This design was run with modified .lib files in place of the original ASAP7 PDK's. Gate delays, capacitances and power were changed (see the excerpt below), so these are not the results of the original ASAP7. The PDK's .lef, .gds and wire RC files are unchanged.

--- src/rtl/io_input_conditioner.sv ---
// Synchronizes and debounces four independent 8-bit external input ports for the CPU.
// Latency: an accepted byte appears on in_pN (with chg_pN) DEBOUNCE_CYCLES+3 edges after the raw change.
// No backpressure: free-running inputs in, registered outputs out, every cycle.

// One conditioning channel: 2-flop synchronizer followed by a byte-wise debounce filter.
module io_input_conditioner_chan #(
  parameter int WIDTH           = 8,
  parameter int DEBOUNCE_CYCLES = 16
) (
  input  logic             clk,
  input  logic             reset,
  input  logic [WIDTH-1:0] raw,
  output logic [WIDTH-1:0] stable,
  output logic             chg
);

  localparam int CNT_W = (DEBOUNCE_CYCLES > 2) ? $clog2(DEBOUNCE_CYCLES) : 1;
  localparam logic [CNT_W-1:0] CNT_MAX = CNT_W'(DEBOUNCE_CYCLES - 1);

  // Two-stage synchronizer; only sync2 is ever used by the filter.
  logic [WIDTH-1:0] sync1_q, sync1_d;
  logic [WIDTH-1:0] sync2_q, sync2_d;

  // Candidate byte under observation and how long it has held.
  logic [WIDTH-1:0] cand_q, cand_d;
  logic [CNT_W-1:0] cnt_q, cnt_d;

  // Accepted byte and its one-cycle change strobe.
  logic [WIDTH-1:0] stable_q, stable_d;
  logic             chg_q, chg_d;

  // Debounce next-state: any bit change restarts the whole byte's count;
  // the count saturates and acceptance fires once per differing candidate.
  always_comb begin
    sync1_d  = raw;
    sync2_d  = sync1_q;
    cand_d   = cand_q;
    cnt_d    = cnt_q;
    stable_d = stable_q;
    chg_d    = 1'b0;

    if (sync2_q != cand_q) begin
      cand_d = sync2_q;
      cnt_d  = '0;
    end else if (cnt_q != CNT_MAX) begin
      cnt_d = cnt_q + CNT_W'(1);
    end else if (stable_q != cand_q) begin
      stable_d = cand_q;
      chg_d    = 1'b1;
    end
  end

  // State registers; reset discards any pending candidate and leaves the count settled.
  always_ff @(posedge clk or posedge reset) begin
    if (reset) begin
      sync1_q  <= '0;
      sync2_q  <= '0;
      cand_q   <= '0;
      cnt_q    <= CNT_MAX;
      stable_q <= '0;
      chg_q    <= 1'b0;
    end else begin
      sync1_q  <= sync1_d;
      sync2_q  <= sync2_d;
      cand_q   <= cand_d;
      cnt_q    <= cnt_d;
      stable_q <= stable_d;
      chg_q    <= chg_d;
    end
  end

  assign stable = stable_q;
  assign chg    = chg_q;

endmodule

// Four identical, fully independent conditioning channels.
module io_input_conditioner #(
  parameter int WIDTH           = 8,
  parameter int DEBOUNCE_CYCLES = 16
) (
  input  logic             clk,
  input  logic             reset,
  input  logic [WIDTH-1:0] raw_p0,
  input  logic [WIDTH-1:0] raw_p1,
  input  logic [WIDTH-1:0] raw_p2,
  input  logic [WIDTH-1:0] raw_p3,
  output logic [WIDTH-1:0] in_p0,
  output logic [WIDTH-1:0] in_p1,
  output logic [WIDTH-1:0] in_p2,
  output logic [WIDTH-1:0] in_p3,
  output logic             chg_p0,
  output logic             chg_p1,
  output logic             chg_p2,
  output logic             chg_p3
);

  logic [3:0][WIDTH-1:0] raw_vec;
  logic [3:0][WIDTH-1:0] in_vec;
  logic [3:0]            chg_vec;

  assign raw_vec = {raw_p3, raw_p2, raw_p1, raw_p0};

  for (genvar i = 0; i < 4; i++) begin : g_chan
    io_input_conditioner_chan #(
      .WIDTH           (WIDTH),
      .DEBOUNCE_CYCLES (DEBOUNCE_CYCLES)
    ) u_chan (
      .clk    (clk),
      .reset  (reset),
      .raw    (raw_vec[i]),
      .stable (in_vec[i]),
      .chg    (chg_vec[i])
    );
  end

  assign in_p0  = in_vec[0];
  assign in_p1  = in_vec[1];
  assign in_p2  = in_vec[2];
  assign in_p3  = in_vec[3];
  assign chg_p0 = chg_vec[0];
  assign chg_p1 = chg_vec[1];
  assign chg_p2 = chg_vec[2];
  assign chg_p3 = chg_vec[3];

endmodule
--- config.mk ---
export PLATFORM = asap7
export DESIGN_NAME = io_input_conditioner
export DESIGN_NICKNAME = d
export VERILOG_FILES = /design/src/rtl/io_input_conditioner.sv
export SDC_FILE = /design/constraint.sdc
export NUM_CORES = 1
export LEC_CHECK = 0
export ABC_AREA = 1
export CAP_MARGIN = 20
export CORE_MARGIN = 2
export CORE_UTILIZATION = 54
export CORNER = TC
export DETAILED_ROUTE_END_ITERATION = 8
export DONT_BUFFER_PORTS = 1
export HOLD_SLACK_MARGIN = 8.0
export PLACE_DENSITY = 0.72
export SKIP_LAST_GASP = 1
export SYNTH_ARGS = -nofsm -noshare
export SYNTH_HDL_FRONTEND = slang
export SYNTH_HIERARCHICAL = 1
export SYNTH_MINIMUM_KEEP_SIZE = 0
export SYNTH_SLANG_ARGS = --single-unit
export TC_NLDM_LIB_FILES = /design/modified/asap7sc7p5t_AO_RVT_TT_nldm_211120.lib /design/modified/asap7sc7p5t_INVBUF_RVT_TT_nldm_220122.lib /design/modified/asap7sc7p5t_OA_RVT_TT_nldm_211120.lib /design/modified/asap7sc7p5t_SIMPLE_RVT_TT_nldm_211120.lib /design/modified/asap7sc7p5t_SEQ_RVT_TT_nldm_220123.lib
--- constraint.sdc ---
# times in ps, capacitances in fF
create_clock -name clk -period 330 [get_ports clk]
set_clock_uncertainty 10 [all_clocks]
set_input_delay 66 -clock clk [delete_from_list [all_inputs] [get_ports clk]]
set_output_delay 66 -clock clk [all_outputs]
set_load 2 [all_outputs]
--- asap7_excerpts/config.mk ---
# Some lines of asap7/config.mk
# The design's config.mk overrides what is set with ?=.
export DONT_USE_CELLS          = *x1p*_ASAP7* *xp*_ASAP7*
export DONT_USE_CELLS          += SDF* ICG*
export IO_PLACER_H             ?= M4
export IO_PLACER_V             ?= M5
export PLACE_DENSITY ?= 0.60
export MIN_ROUTING_LAYER       ?= M2
export MIN_CLK_ROUTING_LAYER   ?= M4
export MAX_ROUTING_LAYER       ?= M7
--- asap7_excerpts/tech.lef ---
# Some lines of asap7/lef/asap7_tech_1x_201209.lef
LAYER M2
  TYPE ROUTING ;
  DIRECTION HORIZONTAL ;
  WIDTH 0.018 ;
  PITCH 0.045 0.036 ;
END M2
LAYER M3
  TYPE ROUTING ;
  DIRECTION VERTICAL ;
  PITCH 0.036 ;
  WIDTH 0.018 ;
END M3
LAYER M4
  TYPE ROUTING ;
  DIRECTION HORIZONTAL ;
  PITCH 0.048 ;
  WIDTH 0.024 ;
END M4
LAYER M5
  TYPE ROUTING ;
  DIRECTION VERTICAL ;
  PITCH 0.048 ;
  WIDTH 0.024 ;
END M5
LAYER M6
  TYPE ROUTING ;
  DIRECTION HORIZONTAL ;
  PITCH 0.064 ;
  WIDTH 0.032 ;
END M6
LAYER M7
  TYPE ROUTING ;
  DIRECTION VERTICAL ;
  PITCH 0.064 ;
  WIDTH 0.032 ;
  TYPE ROUTING ;
  DIRECTION VERTICAL ;
END M7
# Some lines of asap7/lef/asap7sc7p5t_28_R_1x_220121a.lef
SITE asap7sc7p5t
  CLASS CORE ;
  SIZE 0.054 BY 0.270 ;
END asap7sc7p5t
--- asap7_excerpts/setRC.tcl ---
# Some lines of asap7/setRC.tcl
# Resistance in kohm and capacitance in fF, per um of wire. Final timing uses extracted values instead.
set_layer_rc -layer M2 -resistance 4.62311E-02 -capacitance 1.84542E-01
set_layer_rc -layer M3 -resistance 3.63251E-02 -capacitance 1.53955E-01
set_layer_rc -layer M4 -resistance 2.03083E-02 -capacitance 1.89434E-01
set_layer_rc -layer M5 -resistance 1.93005E-02 -capacitance 1.71593E-01
set_layer_rc -layer M6 -resistance 1.18619E-02 -capacitance 1.76146E-01
set_layer_rc -layer M7 -resistance 1.25311E-02 -capacitance 1.47030E-01
set_wire_rc -signal -resistance 3.23151E-02 -capacitance 1.73323E-01
set_wire_rc -clock -resistance 5.13971E-02 -capacitance 1.44549E-01
--- asap7_excerpts/modified/cells.lib ---
/* modified .lib (not the original values) */
/* An excerpt, not the whole library; the values are the modified ones that the flow read. Cells:
   for some kinds of gate, the type with the most total area after synthesis of the first run. It
   also covers part of the worst setup path after layout of the first run. Some of that path's arcs
   have their delay table, with only the index points near the path's slews and loads. The other
   tables are samples, cut to their first index points. Units and nominal conditions, the same in
   each file, are given once. Other cells, attributes and tables are omitted. */
/* /design/modified/asap7sc7p5t_AO_RVT_TT_nldm_211120.lib (modified) */
library (asap7sc7p5t_AO_RVT_TT_nldm_211120) {
  delay_model : table_lookup;
  capacitive_load_unit (1,ff);
  leakage_power_unit : "1pW";
  time_unit : "1ps";
  voltage_unit : "1V";
  nom_voltage : 0.7;
  lu_table_template (delay_template_7x7_x1) {
    variable_1 : input_net_transition;
    variable_2 : total_output_net_capacitance;
  }
  cell (AO21x2_ASAP7_75t_R) {
    area : 0.10206;
    leakage_power () {
      value : 150.54;
    }
    pin (Y) {
      direction : output;
      function : "(A1 * A2) + (B)";
      timing () {
        related_pin : "A1";
        timing_sense : positive_unate;
        timing_type : combinational;
        cell_rise (delay_template_7x7_x1) {
          index_1 ("5, 10, 20");
          index_2 ("1.44, 2.88");
          values ( \
            "18.6615, 22.0285", \
            "19.7157, 23.0768", \
            "21.7653, 25.1096" \
          );
        }
      }
    }
    pin (A1) {
      direction : input;
      capacitance : 0.63979;
    }
    pin (A2) {
      direction : input;
      capacitance : 0.65757;
    }
    pin (B) {
      direction : input;
      capacitance : 0.658313;
    }
  }
}
/* /design/modified/asap7sc7p5t_INVBUF_RVT_TT_nldm_220122.lib (modified) */
library (asap7sc7p5t_INVBUF_RVT_TT_nldm_211120) {
  lu_table_template (delay_template_7x7_x1) {
    variable_1 : input_net_transition;
    variable_2 : total_output_net_capacitance;
  }
  cell (BUFx12f_ASAP7_75t_R) {
    area : 0.26244;
    leakage_power () {
      value : 458.385;
    }
    pin (Y) {
      direction : output;
      function : "A";
      timing () {
        related_pin : "A";
        timing_sense : positive_unate;
        timing_type : combinational;
        cell_rise (delay_template_7x7_x1) {
          index_1 ("5, 10");
          index_2 ("5.76, 11.52, 23.04");
          values ( \
            "21.1088, 24.7075, 30.9579", \
            "23.5758, 27.1703, 33.4274" \
          );
        }
      }
    }
    pin (A) {
      direction : input;
      capacitance : 2.88174;
    }
  }
  cell (INVx1_ASAP7_75t_R) {
    area : 0.04374;
    leakage_power () {
      value : 51.6704;
    }
    pin (Y) {
      direction : output;
      function : "!A";
      timing () {
        related_pin : "A";
        timing_sense : negative_unate;
        timing_type : combinational;
        cell_rise (delay_template_7x7_x1) {
          index_1 ("40, 80");
          index_2 ("1.44, 2.88, 5.76");
          values ( \
            "23.3894, 31.9068, 45.1569", \
            "31.7793, 43.777, 61.3811" \
          );
        }
      }
    }
    pin (A) {
      direction : input;
      capacitance : 0.843102;
    }
  }
}
/* /design/modified/asap7sc7p5t_SIMPLE_RVT_TT_nldm_211120.lib (modified) */
library (asap7sc7p5t_SIMPLE_RVT_TT_nldm_211120) {
  lu_table_template (delay_template_7x7_x1) {
    variable_1 : input_net_transition;
    variable_2 : total_output_net_capacitance;
  }
  power_lut_template (power_template_7x7_x1) {
    variable_1 : input_transition_time;
    variable_2 : total_output_net_capacitance;
  }
  cell (AND3x4_ASAP7_75t_R) {
    area : 0.20412;
    leakage_power () {
      value : 237.084;
    }
    pin (Y) {
      direction : output;
      function : "(A * B * C)";
      timing () {
        related_pin : "A";
        timing_sense : positive_unate;
        timing_type : combinational;
        cell_rise (delay_template_7x7_x1) {
          index_1 ("5, 10");
          index_2 ("2.88, 5.76");
          values ( \
            "22.0088, 25.6861", \
            "23.3125, 26.8514" \
          );
        }
      }
    }
    pin (A) {
      direction : input;
      capacitance : 0.994911;
    }
    pin (B) {
      direction : input;
      capacitance : 0.952843;
    }
    pin (C) {
      direction : input;
      capacitance : 0.984791;
    }
  }
  cell (NAND2x1_ASAP7_75t_R) {
    area : 0.08748;
    leakage_power () {
      value : 93.0602;
    }
    pin (Y) {
      direction : output;
      function : "(!A) + (!B)";
      timing () {
        related_pin : "A";
        timing_sense : negative_unate;
        timing_type : combinational;
        cell_rise (delay_template_7x7_x1) {
          index_1 ("5, 10");
          index_2 ("0.72, 1.44, 2.88");
          values ( \
            "9.02808, 11.6069, 16.6368", \
            "10.5205, 13.184, 18.1971" \
          );
        }
      }
      internal_power () {
        related_pin : "B";
        rise_power (power_template_7x7_x1) {
          index_1 ("5, 10");
          index_2 ("0.72, 1.44, 2.88");
          values ( \
            "0.383912, 0.399184, 0.411553", \
            "0.368809, 0.380774, 0.394614" \
          );
        }
      }
    }
    pin (A) {
      direction : input;
      capacitance : 0.950576;
    }
    pin (B) {
      direction : input;
      capacitance : 0.950718;
    }
  }
  cell (NOR2x2_ASAP7_75t_R) {
    area : 0.1458;
    leakage_power () {
      value : 131.301;
    }
    pin (Y) {
      direction : output;
      function : "(!A * !B)";
      timing () {
        related_pin : "A";
        timing_sense : negative_unate;
        timing_type : combinational;
        cell_rise (delay_template_7x7_x1) {
          index_1 ("5, 10");
          index_2 ("1.44, 2.88");
          values ( \
            "12.3464, 16.133", \
            "14.3208, 18.132" \
          );
        }
      }
    }
    pin (A) {
      direction : input;
      capacitance : 1.83425;
    }
    pin (B) {
      direction : input;
      capacitance : 1.94829;
    }
  }
  cell (TIEHIx1_ASAP7_75t_R) {
    area : 0.04374;
    leakage_power () {
      value : 0.447185;
    }
    pin (H) {
      direction : output;
      function : "1";
    }
  }
  cell (XNOR2x1_ASAP7_75t_R) {
    area : 0.17496;
    leakage_power () {
      value : 130.115;
    }
    pin (Y) {
      direction : output;
      function : "(A * B) + (!A * !B)";
      timing () {
        related_pin : "A";
        timing_sense : positive_unate;
        timing_type : combinational;
        when : "B";
        cell_rise (delay_template_7x7_x1) {
          index_1 ("5, 10");
          index_2 ("0.72, 1.44");
          values ( \
            "17.5355, 19.5123", \
            "18.8414, 20.7313" \
          );
        }
      }
      internal_power () {
        related_pin : "B";
        when : "!A";
        rise_power (power_template_7x7_x1) {
          index_1 ("5, 10");
          index_2 ("0.72, 1.44, 2.88");
          values ( \
            "0.592808, 0.596301, 0.598104", \
            "0.58789, 0.590869, 0.595809" \
          );
        }
      }
    }
    pin (A) {
      direction : input;
      capacitance : 2.02101;
    }
    pin (B) {
      direction : input;
      capacitance : 2.01675;
    }
  }
}
/* /design/modified/asap7sc7p5t_SEQ_RVT_TT_nldm_220123.lib (modified) */
library (asap7sc7p5t_SEQ_RVT_TT_nldm_220123) {
  lu_table_template (delay_template_7x7) {
    variable_1 : input_net_transition;
    variable_2 : total_output_net_capacitance;
  }
  power_lut_template (passive_power_template_7x1) {
    variable_1 : input_transition_time;
  }
  cell (DFFASRHQNx1_ASAP7_75t_R) {
    area : 0.37908;
    leakage_power () {
      value : 271.242;
    }
    pin (QN) {
      direction : output;
      function : "IQN";
      timing () {
        related_pin : "CLK";
        timing_sense : non_unate;
        timing_type : rising_edge;
        cell_fall (delay_template_7x7) {
          index_1 ("20, 40");
          index_2 ("2.88, 5.76, 11.52");
          values ( \
            "73.7523, 87.4525, 109.506", \
            "79.5334, 93.2376, 115.307" \
          );
        }
      }
    }
    pin (CLK) {
      direction : input;
      capacitance : 0.421238;
      internal_power () {
        when : "(!D * !RESETN * !SETN * !QN)";
        rise_power (passive_power_template_7x1) {
          index_1 ("5, 10");
          values ( \
            "0.544709, 0.53878" \
          );
        }
      }
    }
    pin (D) {
      direction : input;
      capacitance : 0.511128;
    }
    pin (RESETN) {
      direction : input;
      capacitance : 0.673209;
    }
    pin (SETN) {
      direction : input;
      capacitance : 0.9823;
    }
    ff (IQN,IQNN) {
      clear : "!SETN";
      clocked_on : "CLK";
      next_state : "!D";
      preset : "!RESETN";
    }
  }
}
# results with the modified .lib
# After elaboration in Yosys (flattened, before gate mapping)
# Index checks and enable logic that the tools add are counted.
# Widths: inputs -> output; s select.
# word_totals
elab_cells	76
regBits	148
inputBits	34
output_inout_bits	36
# op_classes
n_reduce_logical	8
eq_ne	12
n_mux	20
add_sub_neg	4
bitwise_logic	8
# op_table
cell	n
$ne 8x8->1	8
$mux 4	8
$add 4x1->4 const B	4
$ne 4x4->1 const B	4
$mux 1	12
$reduce_and 3->1	4
$not 1->1	8
$reduce_bool 2->1	4

# Longest topological paths before layout
# Gate-level depths: netlist of the first run.
# depth
depth_word	4
mapped_depth	7
depth_no_buf	7

# By module
# Netlist of the first run, hierarchy kept.
# modules_own_cells
module	cells_each	n_inst	seq_area_each_um2	area_per_inst_um2
io_input_conditioner_chan at g_chan[1].u_chan ...	141	3	14.026	24.509
io_input_conditioner_chan at g_chan[0].u_chan	141	1	14.026	24.655

# Least setup slack after synthesis of the first run
# No wires, ideal clock.
# synth_path
kind	flip-flop to flip-flop
start	reg g_chan[1].u_chan.cand_q[4]
end	reg g_chan[1].u_chan.stable_q[0]
arrival_ps	216.5
synth_period_minus_slack_ps	246.7
path_buffers	0
path_stages_with_launch	8
setup_slack_ps	83.3
required_time_ps	299.8
setup_ps	20.2
cell_sequence	DFFASRHQNx1 -> XNOR2x1 -> NAND2x1 -> NOR2x2 -> AND2x2 -> NAND3x2 -> NAND2x1 -> NAND2x1
# synth_between
elab_chain_cells	3
elab_cells_between_ends	4
classes_between	eq/ne: 2; bitwise: 1; reduce/logical: 1
# synth_lines
element	line_no	text
from (decl)	25	logic [WIDTH-1:0] cand_q, cand_d;
from (signal assigned)	65	cand_q <= cand_d;
$ne 8x8->1	42	if (sync2_q != cand_q) begin
$not 1->1 (no line)	n/a	
$reduce_and 3->1 (no line) *	n/a	
to (signal assigned)	67	stable_q <= stable_d;
to (decl)	29	logic [WIDTH-1:0] stable_q, stable_d;
# Every way passes the cells marked *; elsewhere a longest branch is shown, timed or not.
# A chain may end at the register's enable or synchronous reset.

# Worst setup path in the final report of the first run
# layout_path
start	reg g_chan[1].u_chan.stable_q[5]
end	out in_p1[5]
# layout_lines
element	line_no	text
to (decl)	89	output logic [WIDTH-1:0] in_p1,
# No word-level cell between the ends.

# Use of the excerpt's cells after synthesis of the first run
# synth_cells_by_type
cell_type	n	total_area_um2
DFFASRHQNx1	148	56.104
XNOR2x1	51	8.923
NAND2x1	87	7.611
INVx1	144	6.299
NOR2x2	16	2.333
AO21x2	12	1.225
BUFx12f	4	1.050
AND3x4	4	0.816
TIEHIx1	4	0.175
other types (12)	94	13.647
total	564	98.182

# Slew, load and delay along the final worst setup path of the first run
# Loads are pin plus wire capacitance. Wire resistance can move a delay away from a plain table lookup.
# layout_launch
kind	flip-flop to output port
launch_clock_arrival_ps	130.7
# layout_path_arcs
cell_type	arc	edge_in_out	wire_delay_in_ps	input_slew_ps	fanout	load_cap_fF	arc_delay_ps	t_out_ps
DFFASRHQNx1	CLK -> QN	rise -> fall	0.0	23.0	2	3.12	75.6	206.3
INVx1	A -> Y	fall -> rise	0.4	41.2	2	3.81	36.4	243.1
# layout_capture
arrival_ps	243.6
required_time_ps	254.0
setup_slack_ps	10.4

# results with the modified .lib
==> metrics.md, run 1 <==
| Metric | Value |
|---|---|
| Number of max-cap violations | 0 |
| Final clock period utilization by the worst path | between 90% and 100% |
| Share of the synthesized netlist area taken by xor and xnor gates | 12.5% |
| Number of buffers inserted during clock tree synthesis | 17 |
| 1st-iter DRT viols | between 90 and 100 |
| Clock latency on the worst-skew pair | approximately 130 ps |
| Most used routing layer | M3 |
| Maximum number of pins on one net before global-route repair | 29 |
| Setup TNS Final | 0 ps |
| Vias in the first global route | 5,524 |
| Horizontal die dimension | ~17 um |
| Crit Path Max Fanout | 2 |
| Area share of fa/ha/maj cells after synthesis | 0% |
| Worst hold path type | in -> reg |
| Slew @ Worst Pin | 189 ps |
| RSZ-0062 raised after global routing | no |
| Filler cell count in the final layout | roughly 740 |
| Number of hold violations in the final report | 0 |
| Launch point of the worst path | g_chan[1].u_chan/stable[5]$_DFFE_PP0P_ |
| Syn Inst Count | 564 |
| Dominant delay contributor by cell family on the critical path | flip-flops |
| Flip-flop and latch count after synthesis | 148 |
| GR Layer Usage M2 | 13.0% |
| Initial Utilization | between 50% and 60% |
| Final RePlAce weighted congestion | 0.553 |
| Core region area | ~180 um^2 |
| Critical Path Sink Type | output pin |
| CTS Sinks | roughly 150 |
| Pwr Total | 1.77 mW |
| Critical path required time | about 250 ps |
| Detailed-placement wirelength estimate | 1060 um |
| Launch point of the worst reg-to-reg path | g_chan[2].u_chan/cand_q[3]$_DFFE_PP0P_ |
| H-tree level count | 4 |
| Number of cells on the critical path | 1 |
| Max Transition Viols Final | 0 |
| Cell area after synthesis | 98.2 um^2 |
| Die Ht | about 17 um |
| Outcome | finished clean |
| Root Buffer Master | BUFx4 |
| M3 capacity usage during global routing | 15.5% |
| Worst endpoint data arrival time | 244 ps |
| Maximum VDD drop | ~5.8 mV |
| # nets final | a little over 900 |
| Cells along the critical path | INVx1 |
| Worst Setup Path Type | reg -> out |
| Antenna cells | 0 |
| Endpoint of the worst register-to-register path | g_chan[2].u_chan/stable[2]$_DFFE_PP0P_ |
| Area taken by flip-flops and latches | 56.1 um^2 |
| Share of layout cells above drive strength 1 | 33.3% |
| Die Footprint | 306 um^2 |
| M4 usage in global routing | 3.01% |
| Total vias in the final route | 5,486 |
| Pre-CTS setup slack | 64.5 ps |
| Upper clock frequency limit | 3.13 GHz |
| Max-slew headroom at the worst pin | 40.9% |
| Slowest library cell on the worst path | DFFASRHQNx1 |
| Number of distinct library cells after synthesis | 21 |
| Row count | 49 |
| Area of the multi-input gates | 34.3 um^2 |
| Total wirelength of the detailed-routed design | 1640 um |
| Total of endpoints with negative setup slack in the final report | 0 |
| Residual overflow from global routing | 0 |
| Area share of and/or/nand/nor cells after synthesis | 20.8% |
| Post-DR vias/cell | 5.46 |
| Per-instance average area after synthesis | 0.174 um^2 |
| Synth warn | 36 |
| Final WS setup | 10.4 ps |
| Sequential share of the synthesized area | between 50 and 60% |
| Pre-Repair DR Iteration Count | 3 |
| Most common cell after layout, fill and taps aside | BUFx2 |
| Leak Pwr | around 66 nW |
| Global-route usage over all layers | 6.85% |
| Clock Path Buffers | 2 |
| TritonCTS clock tree | built |
| Critical path capture point | in_p1[5] |
| Maximum single-stage delay on the critical path | 76 ps |
| Commonest cells after routing, fill and taps aside | BUFx2, DFFASRHQNx1, TIEHIx1, INVx1, NAND2x1 |
| R2R Setup Slk | between 50 and 60 ps |
| Hold Path Stages | 5 |
| Number of buffer and inverter instances along the worst setup path | 1 |
| Startpoint types | flip-flop |
| CTS clock-pin slew for the worst setup and hold paths | 25 ps |
| Top-Level Pins | 70 |
| Buffers added on ports | 0 |
| Main combinational cell family by area after synthesis | simple AND/OR/NAND/NOR gates |
| Area added between synthesis and finish | 27.1% |
| Time the final worst path needs with I/O delays and setup | 320 ps |
| Share of the synthesized area in compound gates (AO/OA/AOI/OAI) | under 10% |
| Routed Antenna Nets | 0 |
| Final routed wire length divided by cell count | 1.63 um |
| Total power per unit cell area | 14,200 nW/um^2 |
| Global-route wire length before repair | ~2700 um |
| DRC | 0 |
| Number of cells on the worst reg-to-reg path | 7 |
| Final core utilization | 70.4% |
-- registers in the layout, summed over array words and instances, names as in the netlist --
register               cells
g_chan.u_chan/cnt_q       16
g_chan.u_chan/sync2_q     32
g_chan.u_chan/sync1_q     32
g_chan.u_chan/cand_q      32
g_chan.u_chan/chg          4
g_chan.u_chan/stable      32
-- Yosys cell counts --
master / instances / share of area, %
NAND2x2: 13 / 1.9
AND3x1: 5 / 0.45
AND3x2: 3 / 0.31
AND3x4: 4 / 0.83
NOR2x2: 16 / 2.4
XNOR2x2: 13 / 2.1
NAND3x2: 4 / 1.2
AND2x4: 1 / 0.15
TIEHIx1: 4 / 0.18
DFFASRHQNx1: 148 / 57
AO21x2: 12 / 1.2
INVx2: 4 / 0.24
NAND2x1: 87 / 7.8
BUFx12f: 4 / 1.1
AND2x2: 3 / 0.27
AO21x1: 4 / 0.36
XNOR2x1: 51 / 9.1
NAND3x1: 32 / 5.2
XOR2x2: 8 / 1.3
NOR2x1: 4 / 0.36
INVx1: 144 / 6.4
-- worst min-delay path: cells and delay by family --
family   cells  cell delay (ps)
buf+inv      5              122
-- power breakdown --
group | switching (mW) | internal (mW) | leakage, nW | total, mW
Clock | 0.228 | 0.587 | 5.01 | 0.815
Sequential | 0.0214 | 0.786 | 23.1 | 0.808
Combinational | 0.0583 | 0.0921 | 37.9 | 0.150
Total | 0.307 | 1.47 | 66.1 | 1.77
-- cell families after synthesis --
group | Yosys count
other cells | 4
buf+inv | 152
flops | 148
compound gates | 16
xor+xnor | 72
simple gates | 172
-- worst min-delay path by stage --
stage / from / end
2_1_floorplan: g_chan[0].u_chan/sync1_q[0]$_DFF_PP0_ / g_chan[0].u_chan/sync2_q[0]$_DFF_PP0_
3_3_place_gp: g_chan[1].u_chan/sync1_q[7]$_DFF_PP0_ / g_chan[1].u_chan/sync2_q[7]$_DFF_PP0_
3_5_place_dp: g_chan[1].u_chan/sync1_q[7]$_DFF_PP0_ / g_chan[1].u_chan/sync2_q[7]$_DFF_PP0_
4_1_cts: raw_p1[6] / g_chan[1].u_chan/sync1_q[6]$_DFF_PP0_
5_1_grt: raw_p0[7] / g_chan[0].u_chan/sync1_q[7]$_DFF_PP0_
6_report: raw_p0[7] / g_chan[0].u_chan/sync1_q[7]$_DFF_PP0_
-- cell type report --
type	instances	share of cell area (%)
tie	148	5.19
timing repair buffer	171	10.1
clock buffer	21	3.81
multi-input combinational	260	27.5
clock inverter	11	0.689
tap	98	2.29
inverter	148	5.44
sequential	148	44.9
-- layer usage --
layer	wire (um)	up-vias
M1	-	2045
M2	513	3116
M3	930	271
M4	148	54
M5	47	0
M6	0	0
M7	0	-
-- repair_timing --
item / in CTS / in global routing
setup buffers: 0 / 0
endpoints found under the hold margin: 143 / 0
hold buffers: 166 / 0
resized for setup: 0 / 18
setup endpoints to repair: 0 / 18
-- metrics by stage --
| step | area, um^2 | cells | hold slack (ps) |
|---|---|---|---|
| final | 125 | 1005 | 27.5 |
| after global routing | 125 | 1005 | 21.4 |
| after CTS | 125 | 1005 | 23.5 |
| after detailed placement | 107 | 807 | 40.4 |
| after global placement | 107 | 807 | 40.2 |
| after floorplan | 104 | 708 | 40.1 |
(Power assumes the default switching activity.)
==> run 2, diff against run 1 <==
--- a/config.mk
+++ b/config.mk
@@ -8,12 +8,11 @@
 export ABC_AREA = 1
 export CAP_MARGIN = 20
 export CORE_MARGIN = 2
-export CORE_UTILIZATION = 54
+export CORE_UTILIZATION = 40
 export CORNER = TC
 export DETAILED_ROUTE_END_ITERATION = 8
 export DONT_BUFFER_PORTS = 1
 export HOLD_SLACK_MARGIN = 8.0
-export PLACE_DENSITY = 0.72
 export SKIP_LAST_GASP = 1
 export SYNTH_ARGS = -nofsm -noshare
 export SYNTH_HDL_FRONTEND = slang
==> constraint.sdc (replaced) <==
# times in ps, capacitances in fF
create_clock -name clk -period 330 [get_ports clk]
set_clock_uncertainty 10 [all_clocks]
set_input_delay 16.5 -clock clk [delete_from_list [all_inputs] [get_ports clk]]
set_output_delay 16.5 -clock clk [all_outputs]
set_load 2 [all_outputs]
# results with the modified .lib
==> run 2 against run 1 <==
  * Sequential cell count did not move
  * Non-clock buffer count rose by 63
  * Utilization fell by 17 points
  * Sequential share of layout area fell by 1.4 points
  * Final area rose by 3.3%
  * Die area rose by 27%
  * Maximum frequency rose by 16%
  * Clock power fell by 9.4%
  * Critical path depth did not move
  * Register-to-register slack barely moved
  * Cell count rose by 7.7%
  * Routed wire length rose by 1.5%
  * Largest power group is now registers
==> metrics.md, run 2 (synthesis results as in run 1) <==
| Metric | Value |
|---|---|
| Outcome | finished clean |
| Post-DR vias/cell | 5.24 (-4.0%) |
| Top-Level Pins | 70 (unchanged) |
| Row count | 57 (+16%) |
| Slew @ Worst Pin | 196 ps (+7.25 ps) |
| Root Buffer Master | BUFx4 |
| Number of buffer and inverter instances along the worst setup path | 1 (unchanged) |
| Dominant delay contributor by cell family on the critical path | flip-flops |
| Worst hold path type | in -> async |
| Worst endpoint data arrival time | 249 ps (+6 ps) |
| Startpoint types | flip-flop |
| Internal power component | 1.42 mW (-2.9%) |
| Core region area | 240 um^2 (+36%) |
| Sequential Power Share | 47.1% (+1.5 points) |
| Share of layout cells above drive strength 1 | 35.5% (+2.2 points) |
| Number of buffers inserted during clock tree synthesis | 17 (unchanged) |
| Final RePlAce weighted congestion | 0.548 (-0.94%) |
| # nets final | 991 (+6.8%) |
| CTS clock-pin slew for the worst setup and hold paths | 25 ps (about the same) |
| Comb power frac | 9.9% (+1.4 points) |
| Horizontal die dimension | 19.7 um (+12%) |
| Vias in the first global route | 5,568 (+0.80%) |
| Number of cells on the critical path | 1 (unchanged) |
| Buffers added on ports | 0 (unchanged) |
| H-tree level count | 4 (unchanged) |
| Die Ht | 19.7 um (+12%) |
| Max-slew headroom at the worst pin | 38.7% (-2.3 points) |
| Routed Antenna Nets | 0 (unchanged) |
| Crit Path Max Fanout | 2 (unchanged) |
| Total power per unit cell area | 13,300 nW/um^2 (-6.3%) |
| Global-route wire length before repair | 2670 um (-0.71%) |
| Sw power | 0.293 mW (-4.6%) |
| CTS Sinks | 148 (unchanged) |
| Filler cell count in the final layout | 1,096 (+48%) |
| Die Footprint | 387 um^2 (+27%) |
| Initial Utilization | 40.9% (-15 points) |
| Total vias in the final route | 5,670 (+3.4%) |
| RSZ-0062 raised after global routing | no |
| DRC | 0 (unchanged) |
| Minimum hold slack | 11.1 ps (-16.5 ps) |
| 1st-iter DRT viols | 120 (+26%) |
| Number of cells on the worst reg-to-reg path | 7 (unchanged) |
| Upper clock frequency limit | 3.62 GHz (+16%) |
| Global-route usage over all layers | 5.21% (-1.6 points) |
| Switching power share of the total | 17.1% (-0.25 points) |
| Commonest cells after routing, fill and taps aside | BUFx2, DFFASRHQNx1, TIEHIx1, INVx1, NAND2x1 |
| Maximum single-stage delay on the critical path | 77 ps (about the same) |
| TritonCTS clock tree | built |
| Time the final worst path needs with I/O delays and setup | 276 ps (-43.7 ps) |
| Leak Pwr | 66.8 nW (+1.1%) |
| Number of hold violations in the final report | 0 (unchanged) |
| Clock latency on the worst-skew pair | 133 ps (about the same) |
| Maximum VDD drop | 5.88 mV (+1.7%) |
| Final clock period utilization by the worst path | 83.6% (-13 points) |
| Slowest library cell on the worst path | DFFASRHQNx1 |
| Fraction of power consumed by the clock network | 43.0% (-3.0 points) |
| Residual overflow from global routing | 0 (unchanged) |
| Max Transition Viols Final | 0 (unchanged) |
| Critical Path Sink Type | output pin |
| Antenna cells | 0 (unchanged) |
| Setup TNS Final | 0 ps (unchanged) |
| Total wirelength of the detailed-routed design | 1660 um (+1.5%) |
| Pre-Repair DR Iteration Count | 4 (+1) |
| Worst Setup Path Type | reg -> out |
| Area added between synthesis and finish | 31.3% |
| Final routed wire length divided by cell count | 1.54 um (-5.8%) |
| Number of max-cap violations | 0 (unchanged) |
| Maximum number of pins on one net before global-route repair | 27 (-6.9%) |
| Most common cell after layout, fill and taps aside | BUFx2 |
| Clock Path Buffers | 2 (unchanged) |
| Total of endpoints with negative setup slack in the final report | 0 (unchanged) |
| Critical path required time | 304 ps (+49 ps) |
| Detailed-placement wirelength estimate | 1080 um (+1.7%) |
| Cells along the critical path | INVx1 |
-- run 2: path summary, 6_finish.rpt --
| path | from | to | slack (ps) |
|---|---|---|---|
| setup / recovery | g_chan[3].u_chan/stable[3]$_DFFE_PP0P_ | in_p3[3] | 54 |
| hold / removal | reset | g_chan[3].u_chan/sync2_q[1]$_DFF_PP0_ | 11 |
| setup reg to reg | g_chan[0].u_chan/cand_q[5]$_DFFE_PP0P_ | g_chan[0].u_chan/stable[1]$_DFFE_PP0P_ | 56 |
| hold reg to reg | g_chan[0].u_chan/sync1_q[3]$_DFF_PP0_ | g_chan[0].u_chan/sync2_q[3]$_DFF_PP0_ | 33 |
| max in group asynchronous | reset | g_chan[1].u_chan/chg$_DFF_PP0_ | 142 |
| min in group clk | raw_p3[7] | g_chan[3].u_chan/sync1_q[7]$_DFF_PP0_ | 29 |
-- run 2: layout make-up --
type,instances,area (um^2),area share [%]
flip-flops and latches,148,56.1,43.5
multi-input cells,260,34.3,26.6
repair buffers,234,17.2,13.3
inverters,148,6.53,5.07
well taps,114,3.32,2.58
tie cells,148,6.47,5.02
clock buffers,20,4.32,3.35
clock inverters,10,0.642,0.498
-- run 2: power by group through the flow --
stage | Clock, mW | Sequential [mW] | Combinational, mW
floorplan | 0 | 0.830 | 0.0843
CTS | 0.742 | 0.809 | 0.150
global placement | 0 | 0.831 | 0.0907
finish | 0.738 | 0.808 | 0.170
detailed placement | 0 | 0.831 | 0.0916
global route | 0.762 | 0.809 | 0.177
-- run 2: per-layer routing --
| layer | global-route usage, % | up-vias | routed length (um) |
|---|---|---|---|
| M1 | - | 2176 | - |
| M2 | 10.3 | 3173 | 572 |
| M3 | 11.2 | 265 | 899 |
| M4 | 2.56 | 56 | 146 |
| M5 | 1.28 | 0 | 45 |
| M6 | 0 | 0 | 0 |
| M7 | 0 | - | 0 |
-- run 2: through the flow --
step	util [%]	worst slack [ps]	power (mW)	instance area, um^2	cells
floorplan	-	83.3	0.914	104	708
global placement	44.6	65.9	0.921	107	822
detailed placement	44.6	63.4	0.923	107	822
CTS	52.0	53.5	1.70	125	1026
global route	53.7	44.2	1.75	129	1082
finish	53.7	54.1	1.72	129	1082
-- run 2: repair_timing --
item | 4_1_cts | 5_1_grt
endpoints found under the hold margin | 180 | 14
gates resized for setup | 0 | 0
endpoints found under the setup margin | 0 | 0
hold buffers | 174 | 56
setup buffers | 0 | 0
